[src/rtl/bcd_countdown_5digit_if.sv]
// bcd_countdown_5digit_if
// Control and status bundle for the 5-digit BCD down-counter.
//   master : drives load/load_value/start/pause/tick, observes status
//   slave  : the counter itself; drives count/running/zero/done/load_err
interface bcd_countdown_5digit_if;
  logic        load;
  logic [19:0] load_value;
  logic        start;
  logic        pause;
  logic        tick;
  logic [19:0] count;
  logic        running;
  logic        zero;
  logic        done;
  logic        load_err;

  modport master (
    output load, load_value, start, pause, tick,
    input  count, running, zero, done, load_err
  );

  modport slave (
    input  load, load_value, start, pause, tick,
    output count, running, zero, done, load_err
  );
endinterface

[src/rtl/bcd_countdown_5digit.sv]
// bcd_countdown_5digit
// Five-digit packed-BCD down-counter (00000-99999) with load/start/pause
// control. Each qualified tick in RUN decrements by one through a digit-wise
// borrow chain; reaching 00000 pulses done for one cycle.
//
// Ports:
//   clk   : system clock, rising edge
//   reset : synchronous, active-high
//   bus   : bcd_countdown_5digit_if.slave
//           in : load, load_value[19:0], start, pause, tick
//           out: count[19:0], running, zero, done, load_err (all registered)
//
// Optional feature: define BCD_COUNTDOWN_RELOAD_EN for auto-reload on expiry.
//
// Input priority: reset > load > pause > start > tick.
//
// state   | meaning
// --------+--------------------------------------------------
// IDLE    | loaded or reset, waiting for start
// RUN     | counting down on tick
// HOLD    | paused, count frozen, start resumes
// EXPIRED | reached zero, only load or reset leaves
module bcd_countdown_5digit (
  input  logic                        clk,
  input  logic                        reset,
  bcd_countdown_5digit_if.slave       bus
);

  typedef enum logic [1:0] {
    IDLE    = 2'd0,
    RUN     = 2'd1,
    HOLD    = 2'd2,
    EXPIRED = 2'd3
  } state_t;

  state_t      state_q, state_d;
  logic [19:0] count_q, count_d;
  logic        running_q;
  logic        zero_q;
  logic        done_q, done_d;
  logic        load_err_q, load_err_d;
  logic [19:0] clamped;
  logic        clamp_hit;
`ifdef BCD_COUNTDOWN_RELOAD_EN
  logic [19:0] reload_q, reload_d;
`endif

  // Borrow ripples from the least significant digit until a nonzero digit
  // absorbs it; callers guarantee v != 0 so there is no underflow.
  function automatic logic [19:0] bcd_dec(input logic [19:0] v);
    logic [19:0] r;
    logic        borrow;
    r      = v;
    borrow = 1'b1;
    for (int i = 0; i < 5; i++) begin
      if (borrow) begin
        if (v[i*4 +: 4] == 4'd0) begin
          r[i*4 +: 4] = 4'd9;
        end else begin
          r[i*4 +: 4] = v[i*4 +: 4] - 4'd1;
          borrow      = 1'b0;
        end
      end
    end
    return r;
  endfunction

  always_comb begin
    clamped   = bus.load_value;
    clamp_hit = 1'b0;
    for (int i = 0; i < 5; i++) begin
      if (bus.load_value[i*4 +: 4] > 4'd9) begin
        clamped[i*4 +: 4] = 4'd9;
        clamp_hit         = 1'b1;
      end
    end
  end

  always_comb begin
    state_d    = state_q;
    count_d    = count_q;
    done_d     = 1'b0;
    load_err_d = 1'b0;
`ifdef BCD_COUNTDOWN_RELOAD_EN
    reload_d   = reload_q;
`endif
    if (bus.load) begin
      count_d    = clamped;
      load_err_d = clamp_hit;
      state_d    = IDLE;
`ifdef BCD_COUNTDOWN_RELOAD_EN
      reload_d   = clamped;
`endif
    end else if (bus.pause) begin
      if (state_q == RUN) state_d = HOLD;
    end else if (bus.start) begin
      if (state_q == IDLE || state_q == HOLD) begin
        if (count_q == 20'h0) begin
          state_d = EXPIRED;
          done_d  = 1'b1;
        end else begin
          state_d = RUN;
        end
      end
    end else if (bus.tick && state_q == RUN && count_q != 20'h0) begin
      if (count_q == 20'h00001) begin
        done_d  = 1'b1;
`ifdef BCD_COUNTDOWN_RELOAD_EN
        if (reload_q != 20'h0) begin
          count_d = reload_q;
        end else begin
          count_d = 20'h0;
          state_d = EXPIRED;
        end
`else
        count_d = 20'h0;
        state_d = EXPIRED;
`endif
      end else begin
        count_d = bcd_dec(count_q);
      end
    end
  end

  always_ff @(posedge clk) begin
    if (reset) begin
      state_q    <= IDLE;
      count_q    <= 20'h0;
      running_q  <= 1'b0;
      zero_q     <= 1'b1;
      done_q     <= 1'b0;
      load_err_q <= 1'b0;
`ifdef BCD_COUNTDOWN_RELOAD_EN
      reload_q   <= 20'h0;
`endif
    end else begin
      state_q    <= state_d;
      count_q    <= count_d;
      // running/zero are derived from next-state values so they line up
      // with the registered count and state.
      running_q  <= (state_d == RUN);
      zero_q     <= (count_d == 20'h0);
      done_q     <= done_d;
      load_err_q <= load_err_d;
`ifdef BCD_COUNTDOWN_RELOAD_EN
      reload_q   <= reload_d;
`endif
    end
  end

  assign bus.count    = count_q;
  assign bus.running  = running_q;
  assign bus.zero     = zero_q;
  assign bus.done     = done_q;
  assign bus.load_err = load_err_q;

endmodule
[src/flat_wrapper.sv]
// flat-port wrapper written by rule: the top's interface ports become plain ports
module bcd_countdown_5digit_flat 
  (clk, reset, bus_load, bus_load_value, bus_start, bus_pause, bus_tick, bus_count, bus_running, bus_zero, bus_done, bus_load_err);
  bcd_countdown_5digit_if bus_i ();
  input  logic clk;
  input  logic reset;
  input wire logic [$bits(bus_i.load)-1:0] bus_load;
  input wire logic [$bits(bus_i.load_value)-1:0] bus_load_value;
  input wire logic [$bits(bus_i.start)-1:0] bus_start;
  input wire logic [$bits(bus_i.pause)-1:0] bus_pause;
  input wire logic [$bits(bus_i.tick)-1:0] bus_tick;
  output wire logic [$bits(bus_i.count)-1:0] bus_count;
  output wire logic [$bits(bus_i.running)-1:0] bus_running;
  output wire logic [$bits(bus_i.zero)-1:0] bus_zero;
  output wire logic [$bits(bus_i.done)-1:0] bus_done;
  output wire logic [$bits(bus_i.load_err)-1:0] bus_load_err;
  assign bus_i.load = bus_load;
  assign bus_i.load_value = bus_load_value;
  assign bus_i.start = bus_start;
  assign bus_i.pause = bus_pause;
  assign bus_i.tick = bus_tick;
  assign bus_count = bus_i.count;
  assign bus_running = bus_i.running;
  assign bus_zero = bus_i.zero;
  assign bus_done = bus_i.done;
  assign bus_load_err = bus_i.load_err;
  bcd_countdown_5digit u_core (.clk(clk), .reset(reset), .bus(bus_i));
endmodule
[config.mk]
export PLATFORM = asap7
export DESIGN_NAME = bcd_countdown_5digit_flat
export DESIGN_NICKNAME = d
export VERILOG_FILES = /design/src/rtl/bcd_countdown_5digit_if.sv /design/src/rtl/bcd_countdown_5digit.sv /design/src/flat_wrapper.sv
export SDC_FILE = /design/constraint.sdc
export NUM_CORES = 1
export LEC_CHECK = 0
export ABC_CLOCK_PERIOD_IN_PS = 510
export BUFFER_PORTS_ARGS = -buffer_cell BUFx2_ASAP7_75t_R
export CAP_MARGIN = 20
export CORE_MARGIN = 0.75
export CORE_UTILIZATION = 40
export CORNER = TC
export CTS_CLUSTER_SIZE = 25
export DETAILED_ROUTE_END_ITERATION = 12
export SLEW_MARGIN = 30
export SYNTH_ARGS = -nofsm -noshare
export SYNTH_HDL_FRONTEND = slang
export SYNTH_SLANG_ARGS = --single-unit
[constraint.sdc]
# times in ps, capacitances in fF
create_clock -name clk -period 510 [get_ports clk]
set_input_delay 76.5 -clock clk [delete_from_list [all_inputs] [get_ports clk]]
set_output_delay 76.5 -clock clk [all_outputs]
set_load 1 [all_outputs]
==> impl_metrics.ini, run 1 <==
[synthesis]
ys_ff_latch = 26
synth_comb_area_leader = simple AND/OR/NAND/NOR gates
syn_area_um2 = 28.6
syn_avg_cell_area_um2 = 0.117
synth_cell_types = 33
synth_compound_area_frac = 0.243
yosysSeqAreaShare = 0.265
synth_xor_area_frac = 0.0393
ys_warn_count = 1
netlist_instances = 244
synth_adder_area_share = 0
synth-simple-area-share = 0.342
syn_nets = 270

[placed_design]
pre_cts_slack_ps = 61.4
gp_congestion = 0.562
dp_hpwl_um = 497
dp_cells = 345
io_buffer_count = 49

[sta]
min_period_over_period = 0.835
clock_skew_ps = 4.62
drv_slew = 0
report.final.hold_viol_count = 0
setup_viol = 0
min_period_ps = 426
rsz0062_at_grt = no
setup_tns_ps = 0
slew-limit-headroom = 0.685
tightest_slew_ps = 101
fmax_ghz = 2.35
fin_ws_ps = 84.3

[clocking]
postCtsSetupBuffers = 0
cts_tree = done
htreeDepth = 1
cts_resized = 0
holdBufCountCts = 0
clock_latency_ps = 52
clock-sinks = 26
cts_buffer_depth = 2
cts_root_buf = BUFx2
path_clk_slew_ps = 46
cts_buffers = 3

[layout]
regArea_um2 = 7.58
nets = 315
fill_cells = 421
multi_input_area_um2 = 17.8
drive_gt1_frac = 0.368
diodes = 0
stdcell_count = 350
area_delta_synth_final_pct = 16.5

[global_routing]
grt_max_degree = 23
grt_pass1_wl_um = 1000
grt_use_total = 0.0789
grt_pass1_vias = 2192
gr-total-overflow = 0

[worst_setup_path]
cpMaxStageDelayCell = DFFHQNx1
cp-startpoint = u_core.bus.count[3]$_SDFF_PP0_
path_cells = AND4x2, AND3x4, AOI21x1, BUFx6f, AND4x1, XNOR2x2, AO32x1, AND5x1, AO31x2
reg2reg_from = u_core.bus.count[3]$_SDFF_PP0_
crit_arrival_ps = 466
crit_fanout = 13
crit_path_start_kind = flop
endpoint_kind = flop
critPathTopFamily = simple AND/OR/NAND/NOR gates
cpPeakStageDelay_ps = 86
crit_type = flop to flop
critPathRequiredTime_ps = 551
crit_buf_inv = 1

[run]
drv_cap = 0

[power]
ir_worst_vdd_mv = 1.14
p_per_area_nw_per_um2 = 4160
total_power_w = 0.000139
leakage_nw = 26.8

[die]
rows = 31
start_util = 0.405
die_w_um = 9.95
io_pins = 50
core_area_um2 = 70.5
dieArea_um2 = 99.0
die_y_um = 9.95

[detailed_routing]
drc = 0
drt_iter0_drc = 52
wirelength_um = 620
ant_nets = 0
vias = 2303
wl_per_cell_um = 1.77
vias_per_cell = 6.58
drt_pass1_iterations = 4

[hold_path]
min_from = bus_pause
hp-class = input port to flop

[run_status]
status = finished, final reports clean
cell usage in the layout (no fill, tap or decap), types with 2 or more instances in the layout:
cell type	Yosys	routed
BUFx2	8	52
INVx1	40	40
DFFHQNx1	26	26
NOR2x1	24	24
AND3x1	23	23
OA21x2	18	18
AO21x1	14	14
AND2x2	11	11
OR3x1	9	9
OAI21x1	8	8
XNOR2x2	7	7
AND4x1	6	6
NAND2x1	6	6
AND5x1	6	6
AOI21x1	5	5
AND4x2	3	3
OR5x1	3	3
OA211x2	3	3
AO32x1	3	3
BUFx3	0	3
AND5x2	2	2
NAND3x1	2	2
OA31x2	2	2
AOI211x1	2	2
AO31x2	2	2
metrics by stage:
step	area, µm²	utilization	hold slack [ps]
after floorplan	28.6	-	73.9
after global placement	32.8	0.465	80.6
after detailed placement	32.8	0.465	79.9
after CTS	33.2	0.470	37.7
after global routing	33.3	0.472	38.8
final	33.3	0.472	39.7
power by group:
part           switching, W  leakage, nW  internal, W
sequential       0.00000382         5.85    0.0000630
combinational     0.0000222         20.6    0.0000207
clock             0.0000191        0.341   0.00000969
cell families after synthesis:
kind of cell | count (synthesis)
flip-flops | 26
buffers and inverters | 53
AO/OA/AOI/OAI | 60
AND/OR/NAND/NOR | 98
XOR/XNOR | 7
worst min-delay path: stages:
cell	delay, ps
BUFx2	16
OR4x1	15
INVx1	7
cell usage after synthesis (all sizes together):
cell | number | area [µm²]
INV | 40 | 1.75
DFFHQN | 26 | 7.58
AND3 | 24 | 2.22
NOR2 | 24 | 2.10
OA21 | 18 | 1.84
AO21 | 14 | 1.22
BUF | 13 | 1.40
AND2 | 11 | 0.962
AND4 | 9 | 0.962
OR3 | 9 | 0.787
AND5 | 8 | 1.28
OAI21 | 8 | 0.933
XNOR2 | 7 | 1.12
NAND2 | 6 | 0.525
AOI21 | 5 | 0.583
AO32 | 3 | 0.350
OA211 | 3 | 0.350
OR5 | 3 | 0.350
AO31 | 2 | 0.467
AOI211 | 2 | 0.350
NAND3 | 2 | 0.321
OA31 | 2 | 0.437
AO221 | 1 | 0.146
AO22 | 1 | 0.131
AOI22 | 1 | 0.146
NOR3 | 1 | 0.160
OR4 | 1 | 0.102
flip-flops by register name, summed over array words and instances, names as in the netlist:
register,flops
u_core.bus.running,1
u_core.state_q,2
u_core.bus.zero,1
u_core.bus.load_err,1
u_core.bus.count,20
u_core.bus.done,1
routing by layer:
| layer | GRT usage | vias to the layer above | part of all wire | routed length, µm |
|---|---|---|---|---|
| M7 | 0 | - | 0 | 0 |
| M1 | - | 934 | - | - |
| M2 | 0.179 | 1232 | 0.41 | 254 |
| M4 | 0.0248 | 26 | 0.074 | 46 |
| M5 | 0.0203 | 0 | 0.029 | 18 |
| M6 | 0 | 0 | 0 | 0 |
| M3 | 0.158 | 111 | 0.49 | 301 |
final timing paths:
check	depth (start not counted)	end	slack (ps)
max reg2reg	9	u_core.bus.zero$_SDFF_PP1_	84
min reg2reg	2	u_core.state_q[1]$_SDFF_PP0_	79
max	9	u_core.bus.zero$_SDFF_PP1_	84
min	3	u_core.bus.done$_SDFF_PP0_	40
layout make-up:
cell class                 count  area share
timing repair buffer          53       0.120
tap                           62      0.0543
multi-input combinational    165       0.536
clock buffer                   4      0.0101
inverter                      40      0.0525
sequential                    26       0.228
(Power assumes the default switching activity.)
==> run 2, diff against run 1 <==
- ABC_CLOCK_PERIOD_IN_PS: 510 -> 400
- clock period: 510 -> 400 ps (I/O delays scaled with it)
==> run 2 against run 1 <==
  * Worst setup slack got worse by 67 ps
  * Utilization increased by 0.77 points
  * Register-to-register slack got worse by 67 ps
  * Clock-buffer cell count decreased by 1
  * Flip-flop and latch count unchanged
  * Combinational power increased by 34%
  * Clock power increased by 19%
  * Cell count increased by 1.7%
  * Critical path type unchanged
==> impl_metrics.ini, run 2 (same netlist as run 1, synthesis figures left out) <==
[run_status]
status = finished, final reports clean

[sta]
clock_skew_ps = 6.42
min_period_over_period = 0.957
report.final.hold_viol_count = 0
tightest_slew_ps = 105
drv_slew = 0
setup_viol = 0
setup_tns_ps = 0
fmax_ghz = 2.61
rsz0062_at_grt = no
min_period_ps = 383
slew-limit-headroom = 0.671

[worst_setup_path]
critPathRequiredTime_ps = 442
reg2regPathDepth = 8
crit_fanout = 13
crit_arrival_ps = 425
path_cells = AND4x2, AND3x4, AND4x2, AND3x1, OA31x2, AND5x1, AND5x2, AO31x2
crit_type = flop to flop
endpoint_kind = flop
cpMaxStageDelayCell = DFFHQNx1
crit_path_start_kind = flop
cp-endpoint = u_core.bus.zero$_SDFF_PP1_
crit_path_frequent_cell = AND4x2
r2r_end = u_core.bus.zero$_SDFF_PP1_
cp-startpoint = u_core.bus.count[2]$_SDFF_PP0_
cpPeakStageDelay_ps = 76
r2r_slack_ps = 17
reg2reg_from = u_core.bus.count[2]$_SDFF_PP0_

[detailed_routing]
dr_wl_m3_um = 308
drt_iter0_drc = 46
wl_m2_um = 260
wirelength_um = 635
wl_per_cell_um = 1.78
wl_m4_um = 46
drt_pass1_iterations = 4
drc = 0
ant_nets = 0
vias_per_cell = 6.61
vias = 2352

[clocking]
postCtsSetupBuffers = 0
htreeDepth = 1
cts_root_buf = BUFx2
clock_latency_ps = 54
holdBufCountCts = 0
clock-sinks = 26
cts_buffers = 3
path_clk_slew_ps = 50
cts_buffer_depth = 2
cts_tree = done
cts_resized = 0

[die]
core_area_um2 = 70.5
rows = 31
io_pins = 50
die_w_um = 9.95
dieArea_um2 = 99.0
start_util = 0.405
die_y_um = 9.95

[layout]
final_common_cell = BUFx2
drive_gt1_frac = 0.381
final_area_um2 = 33.8
diodes = 0
largest_reg_flops = 20
area_delta_synth_final_pct = 18.4
final_cell_mix = 52 x BUFx2, 40 x INVx1, 26 x DFFHQNx1
stdcell_count = 356
nets = 321

[hold_path]
hp-class = input port to flop

[power]
p_per_area_nw_per_um2 = 5200
leakage_nw = 27.6
ir_worst_vdd_mv = 1.37

[global_routing]
grt_use_total = 0.0808
grt_max_degree = 24
gr-total-overflow = 0
grt_pass1_wl_um = 1020
grt_pass1_vias = 2232

[placed_design]
dpl-instance-area_um2 = 33.5
dp_cells = 352
gp_congestion = 0.594
io_buffer_count = 49
dp_hpwl_um = 509

[run]
drv_cap = 0
-- run 2: cell types whose count changed in the layout (fill, tap and decap cells not counted) --
cell,previous run,this run
BUFx3,3,8
BUFx4f,1,0
BUFx6f,1,2
INVx3,0,1
-- run 2: stage by stage --
stage / setup WS, ps / utilization / total power, W / hold WS (ps)
after global routing: 6.74 / 0.480 / 0.000183 / 19.5
after floorplan: 26.9 / - / 0.000131 / 67.1
final: 17.1 / 0.480 / 0.000176 / 21.0
after CTS: 17.3 / 0.480 / 0.000177 / 20.7
after global placement: 23.0 / 0.476 / 0.000145 / 79.9
after detailed placement: 19.5 / 0.476 / 0.000145 / 79.1
-- run 2: where the power goes --
group	switching, W	total (W)	internal (W)
Sequential	0.00000385	0.0000842	0.0000804
Combinational	0.0000296	0.0000575	0.0000279
Clock	0.0000254	0.0000343	0.00000893
Total	0.0000588	0.000176	0.000117
-- run 2: worst min path at each step --
| stage | start | to | slack, ps | depth (start not counted) |
|---|---|---|---|---|
| final | bus_pause | u_core.bus.done$_SDFF_PP0_ | 21 | 3 |
| after global routing | bus_pause | u_core.bus.done$_SDFF_PP0_ | 19 | 3 |
| after CTS | bus_pause | u_core.bus.done$_SDFF_PP0_ | 21 | 3 |
| after detailed placement | u_core.state_q[1]$_SDFF_PP0_ | u_core.state_q[1]$_SDFF_PP0_ | 79 | 2 |
| after global placement | u_core.state_q[1]$_SDFF_PP0_ | u_core.state_q[1]$_SDFF_PP0_ | 80 | 2 |
| after floorplan | bus_load_value[19] | u_core.bus.count[19]$_SDFF_PP0_ | 67 | 2 |
-- run 2: routing by layer --
layer,global-route usage,part of all wire
M2,0.186,0.41
M6,0,0
M5,0.0229,0.031
M3,0.161,0.49
M7,0,0
M4,0.0219,0.072
-- run 2: final cells by class --
class | instances | area (µm²)
clock buffer | 3 | 0.219
clock inverter | 1 | 0.0729
fill | 399 | 36.7
inverter | 40 | 1.75
multi-input combinational | 165 | 17.8
sequential | 26 | 7.58
tap | 62 | 1.81
timing repair buffer | 59 | 4.56
-- run 2: critical path, delay by kind of cell (launching register included) --
family	cells	cell delay [ps]
compound gates	2	51
flops	1	76
simple gates	6	244
==> run 3, diff against run 2 <==
- MAX_ROUTING_LAYER: default -> M5
==> run 3 against run 2 <==
  * Sequential power is essentially flat
  * Critical path depth is the same
  * Power grew 0.22%
  * Clock power grew 1%
  * Global-route usage grew 2.3 points
  * Non-clock buffer count is the same
  * Clock skew shrank 1.3 ps
  * Hold slack gained 0.84 ps
  * Die area is the same
  * Worst setup slack lost 3.8 ps
  * Utilization is the same
  * Highest routed layer unchanged
==> impl_metrics.ini, run 3 (same netlist as run 1, synthesis figures left out) <==
[sta]
slew-limit-headroom = 0.674
min_period_ps = 387
rsz0062_at_grt = no
setup_tns_ps = 0
tightest_slew_ps = 104
drv_slew = 0
min_period_over_period = 0.967
fmax_ghz = 2.59
clock_skew_ps = 5.10
report.final.hold_viol_count = 0
setup_viol = 0

[die]
die_y_um = 9.95
dieArea_um2 = 99.0
start_util = 0.405
rows = 31
die_w_um = 9.95
io_pins = 50
core_area_um2 = 70.5

[detailed_routing]
drt_pass1_iterations = 4
ant_nets = 0
vias_per_cell = 6.47
wl_per_cell_um = 1.79
vias = 2305
drc = 0
drt_iter0_drc = 89
wirelength_um = 638

[worst_setup_path]
reg2regPathDepth = 8
cpPeakStageDelay_ps = 77
cp-endpoint = u_core.bus.zero$_SDFF_PP1_
crit_type = flop to flop
reg2reg_from = u_core.bus.count[2]$_SDFF_PP0_
crit_buf_inv = 0
r2r_slack_ps = 13
crit_path_frequent_cell = AND4x2
critPathTopFamily = simple AND/OR/NAND/NOR gates
cp-startpoint = u_core.bus.count[2]$_SDFF_PP0_
crit_cells = 8
crit_path_start_kind = flop
cpMaxStageDelayCell = DFFHQNx1
r2r_end = u_core.bus.zero$_SDFF_PP1_
critPathRequiredTime_ps = 442
path_cells = AND4x2, AND3x4, AND4x2, AND3x1, OA31x2, AND5x1, AND5x2, AO31x2
endpoint_kind = flop
crit_arrival_ps = 429
crit_fanout = 13

[layout]
final_cell_mix = 52 x BUFx2, 40 x INVx1, 26 x DFFHQNx1
drive_gt1_frac = 0.381
largest_reg_flops = 20
regArea_um2 = 7.58
final_common_cell = BUFx2
nets = 321
fill_cells = 419
multi_input_area_um2 = 17.8
stdcell_count = 356
area_delta_synth_final_pct = 18.4
diodes = 0

[run]
drv_cap = 0

[clocking]
cts_tree = done
holdBufCountCts = 0
clock-sinks = 26
cts_root_buf = BUFx2
clock_latency_ps = 53
cts_resized = 0
path_clk_slew_ps = 48
htreeDepth = 1
cts_buffer_depth = 2
cts_buffers = 3
postCtsSetupBuffers = 0

[global_routing]
grt_pass1_vias = 2230
gr-total-overflow = 0
grt_max_degree = 24
grt_use_total = 0.104
grt_pass1_wl_um = 1010

[power]
power_frac_comb = 0.326
internal_power_w = 0.000117
p_seq_frac = 0.477
leakage_nw = 27.6
pwr-share-clk = 0.197
p_sw_w = 0.0000592
ir_worst_vdd_mv = 1.47
p_per_area_nw_per_um2 = 5210
p_sw_frac = 0.335

[run_status]
status = finished, final reports clean

[placed_design]
io_buffer_count = 49
dp_hpwl_um = 507
gp_congestion = 0.684
dp_cells = 352

[hold_path]
hp-class = input port to flop
[run 3: cell counts in the layout (fill, tap and decap cells not counted)]
No cell type changed its count.
[run 3: power groups by stage]
| stage | sequential (W) | combinational, W | clock, W |
|---|---|---|---|
| 2_1_floorplan | 0.0000877 | 0.0000438 | 0 |
| 3_3_place_gp | 0.0000876 | 0.0000575 | 0 |
| 3_5_place_dp | 0.0000876 | 0.0000575 | 0 |
| 4_1_cts | 0.0000842 | 0.0000577 | 0.0000353 |
| 5_1_grt | 0.0000846 | 0.0000605 | 0.0000373 |
| 6_report | 0.0000842 | 0.0000575 | 0.0000347 |
[run 3: worst min-delay path by stage]
stage | from | endpoint | slack, ps | depth (start not counted)
2_1_floorplan | bus_load_value[19] | u_core.bus.count[19]$_SDFF_PP0_ | 67 | 2
3_3_place_gp | u_core.state_q[1]$_SDFF_PP0_ | u_core.state_q[1]$_SDFF_PP0_ | 80 | 2
3_5_place_dp | u_core.state_q[1]$_SDFF_PP0_ | u_core.state_q[1]$_SDFF_PP0_ | 79 | 2
4_1_cts | bus_pause | u_core.bus.done$_SDFF_PP0_ | 22 | 3
5_1_grt | bus_pause | u_core.bus.done$_SDFF_PP0_ | 20 | 3
6_report | bus_pause | u_core.bus.done$_SDFF_PP0_ | 22 | 3
[run 3: layout make-up]
| class | instances | share of cell area |
|---|---|---|
| sequential | 26 | 0.224 |
| multi-input combinational | 165 | 0.527 |
| clock inverter | 1 | 0.00215 |
| inverter | 40 | 0.0517 |
| timing repair buffer | 59 | 0.135 |
| tap | 62 | 0.0534 |
| clock buffer | 3 | 0.00646 |
[run 3: metal layers]
metal	vias to the layer above	track usage	wire length [µm]
M2	1207	0.184	265
M4	34	0.0190	45
M5	0	0.0251	25
M3	118	0.159	301
M1	946	-	-
M6	0	-	0
M7	-	-	0
[run 3: worst reg2reg max path, stage delays in order, from the launching register on]
cell	delay, ps
DFFHQNx1	77
AND4x2	50
AND3x4	40
AND4x2	47
AND3x1	29
OA31x2	29
AND5x1	41
AND5x2	41
AO31x2	22
[run 3: stage by stage]
step	power (W)	area [µm²]	setup slack, ps	hold WS (ps)	utilization
floorplan	0.000131	28.6	26.9	67.1	-
global placement	0.000145	33.5	22.9	80.0	0.476
detailed placement	0.000145	33.5	19.6	79.0	0.476
CTS	0.000177	33.8	16.3	21.9	0.480
global route	0.000182	33.8	4.32	20.4	0.480
finish	0.000176	33.8	13.3	21.8	0.480
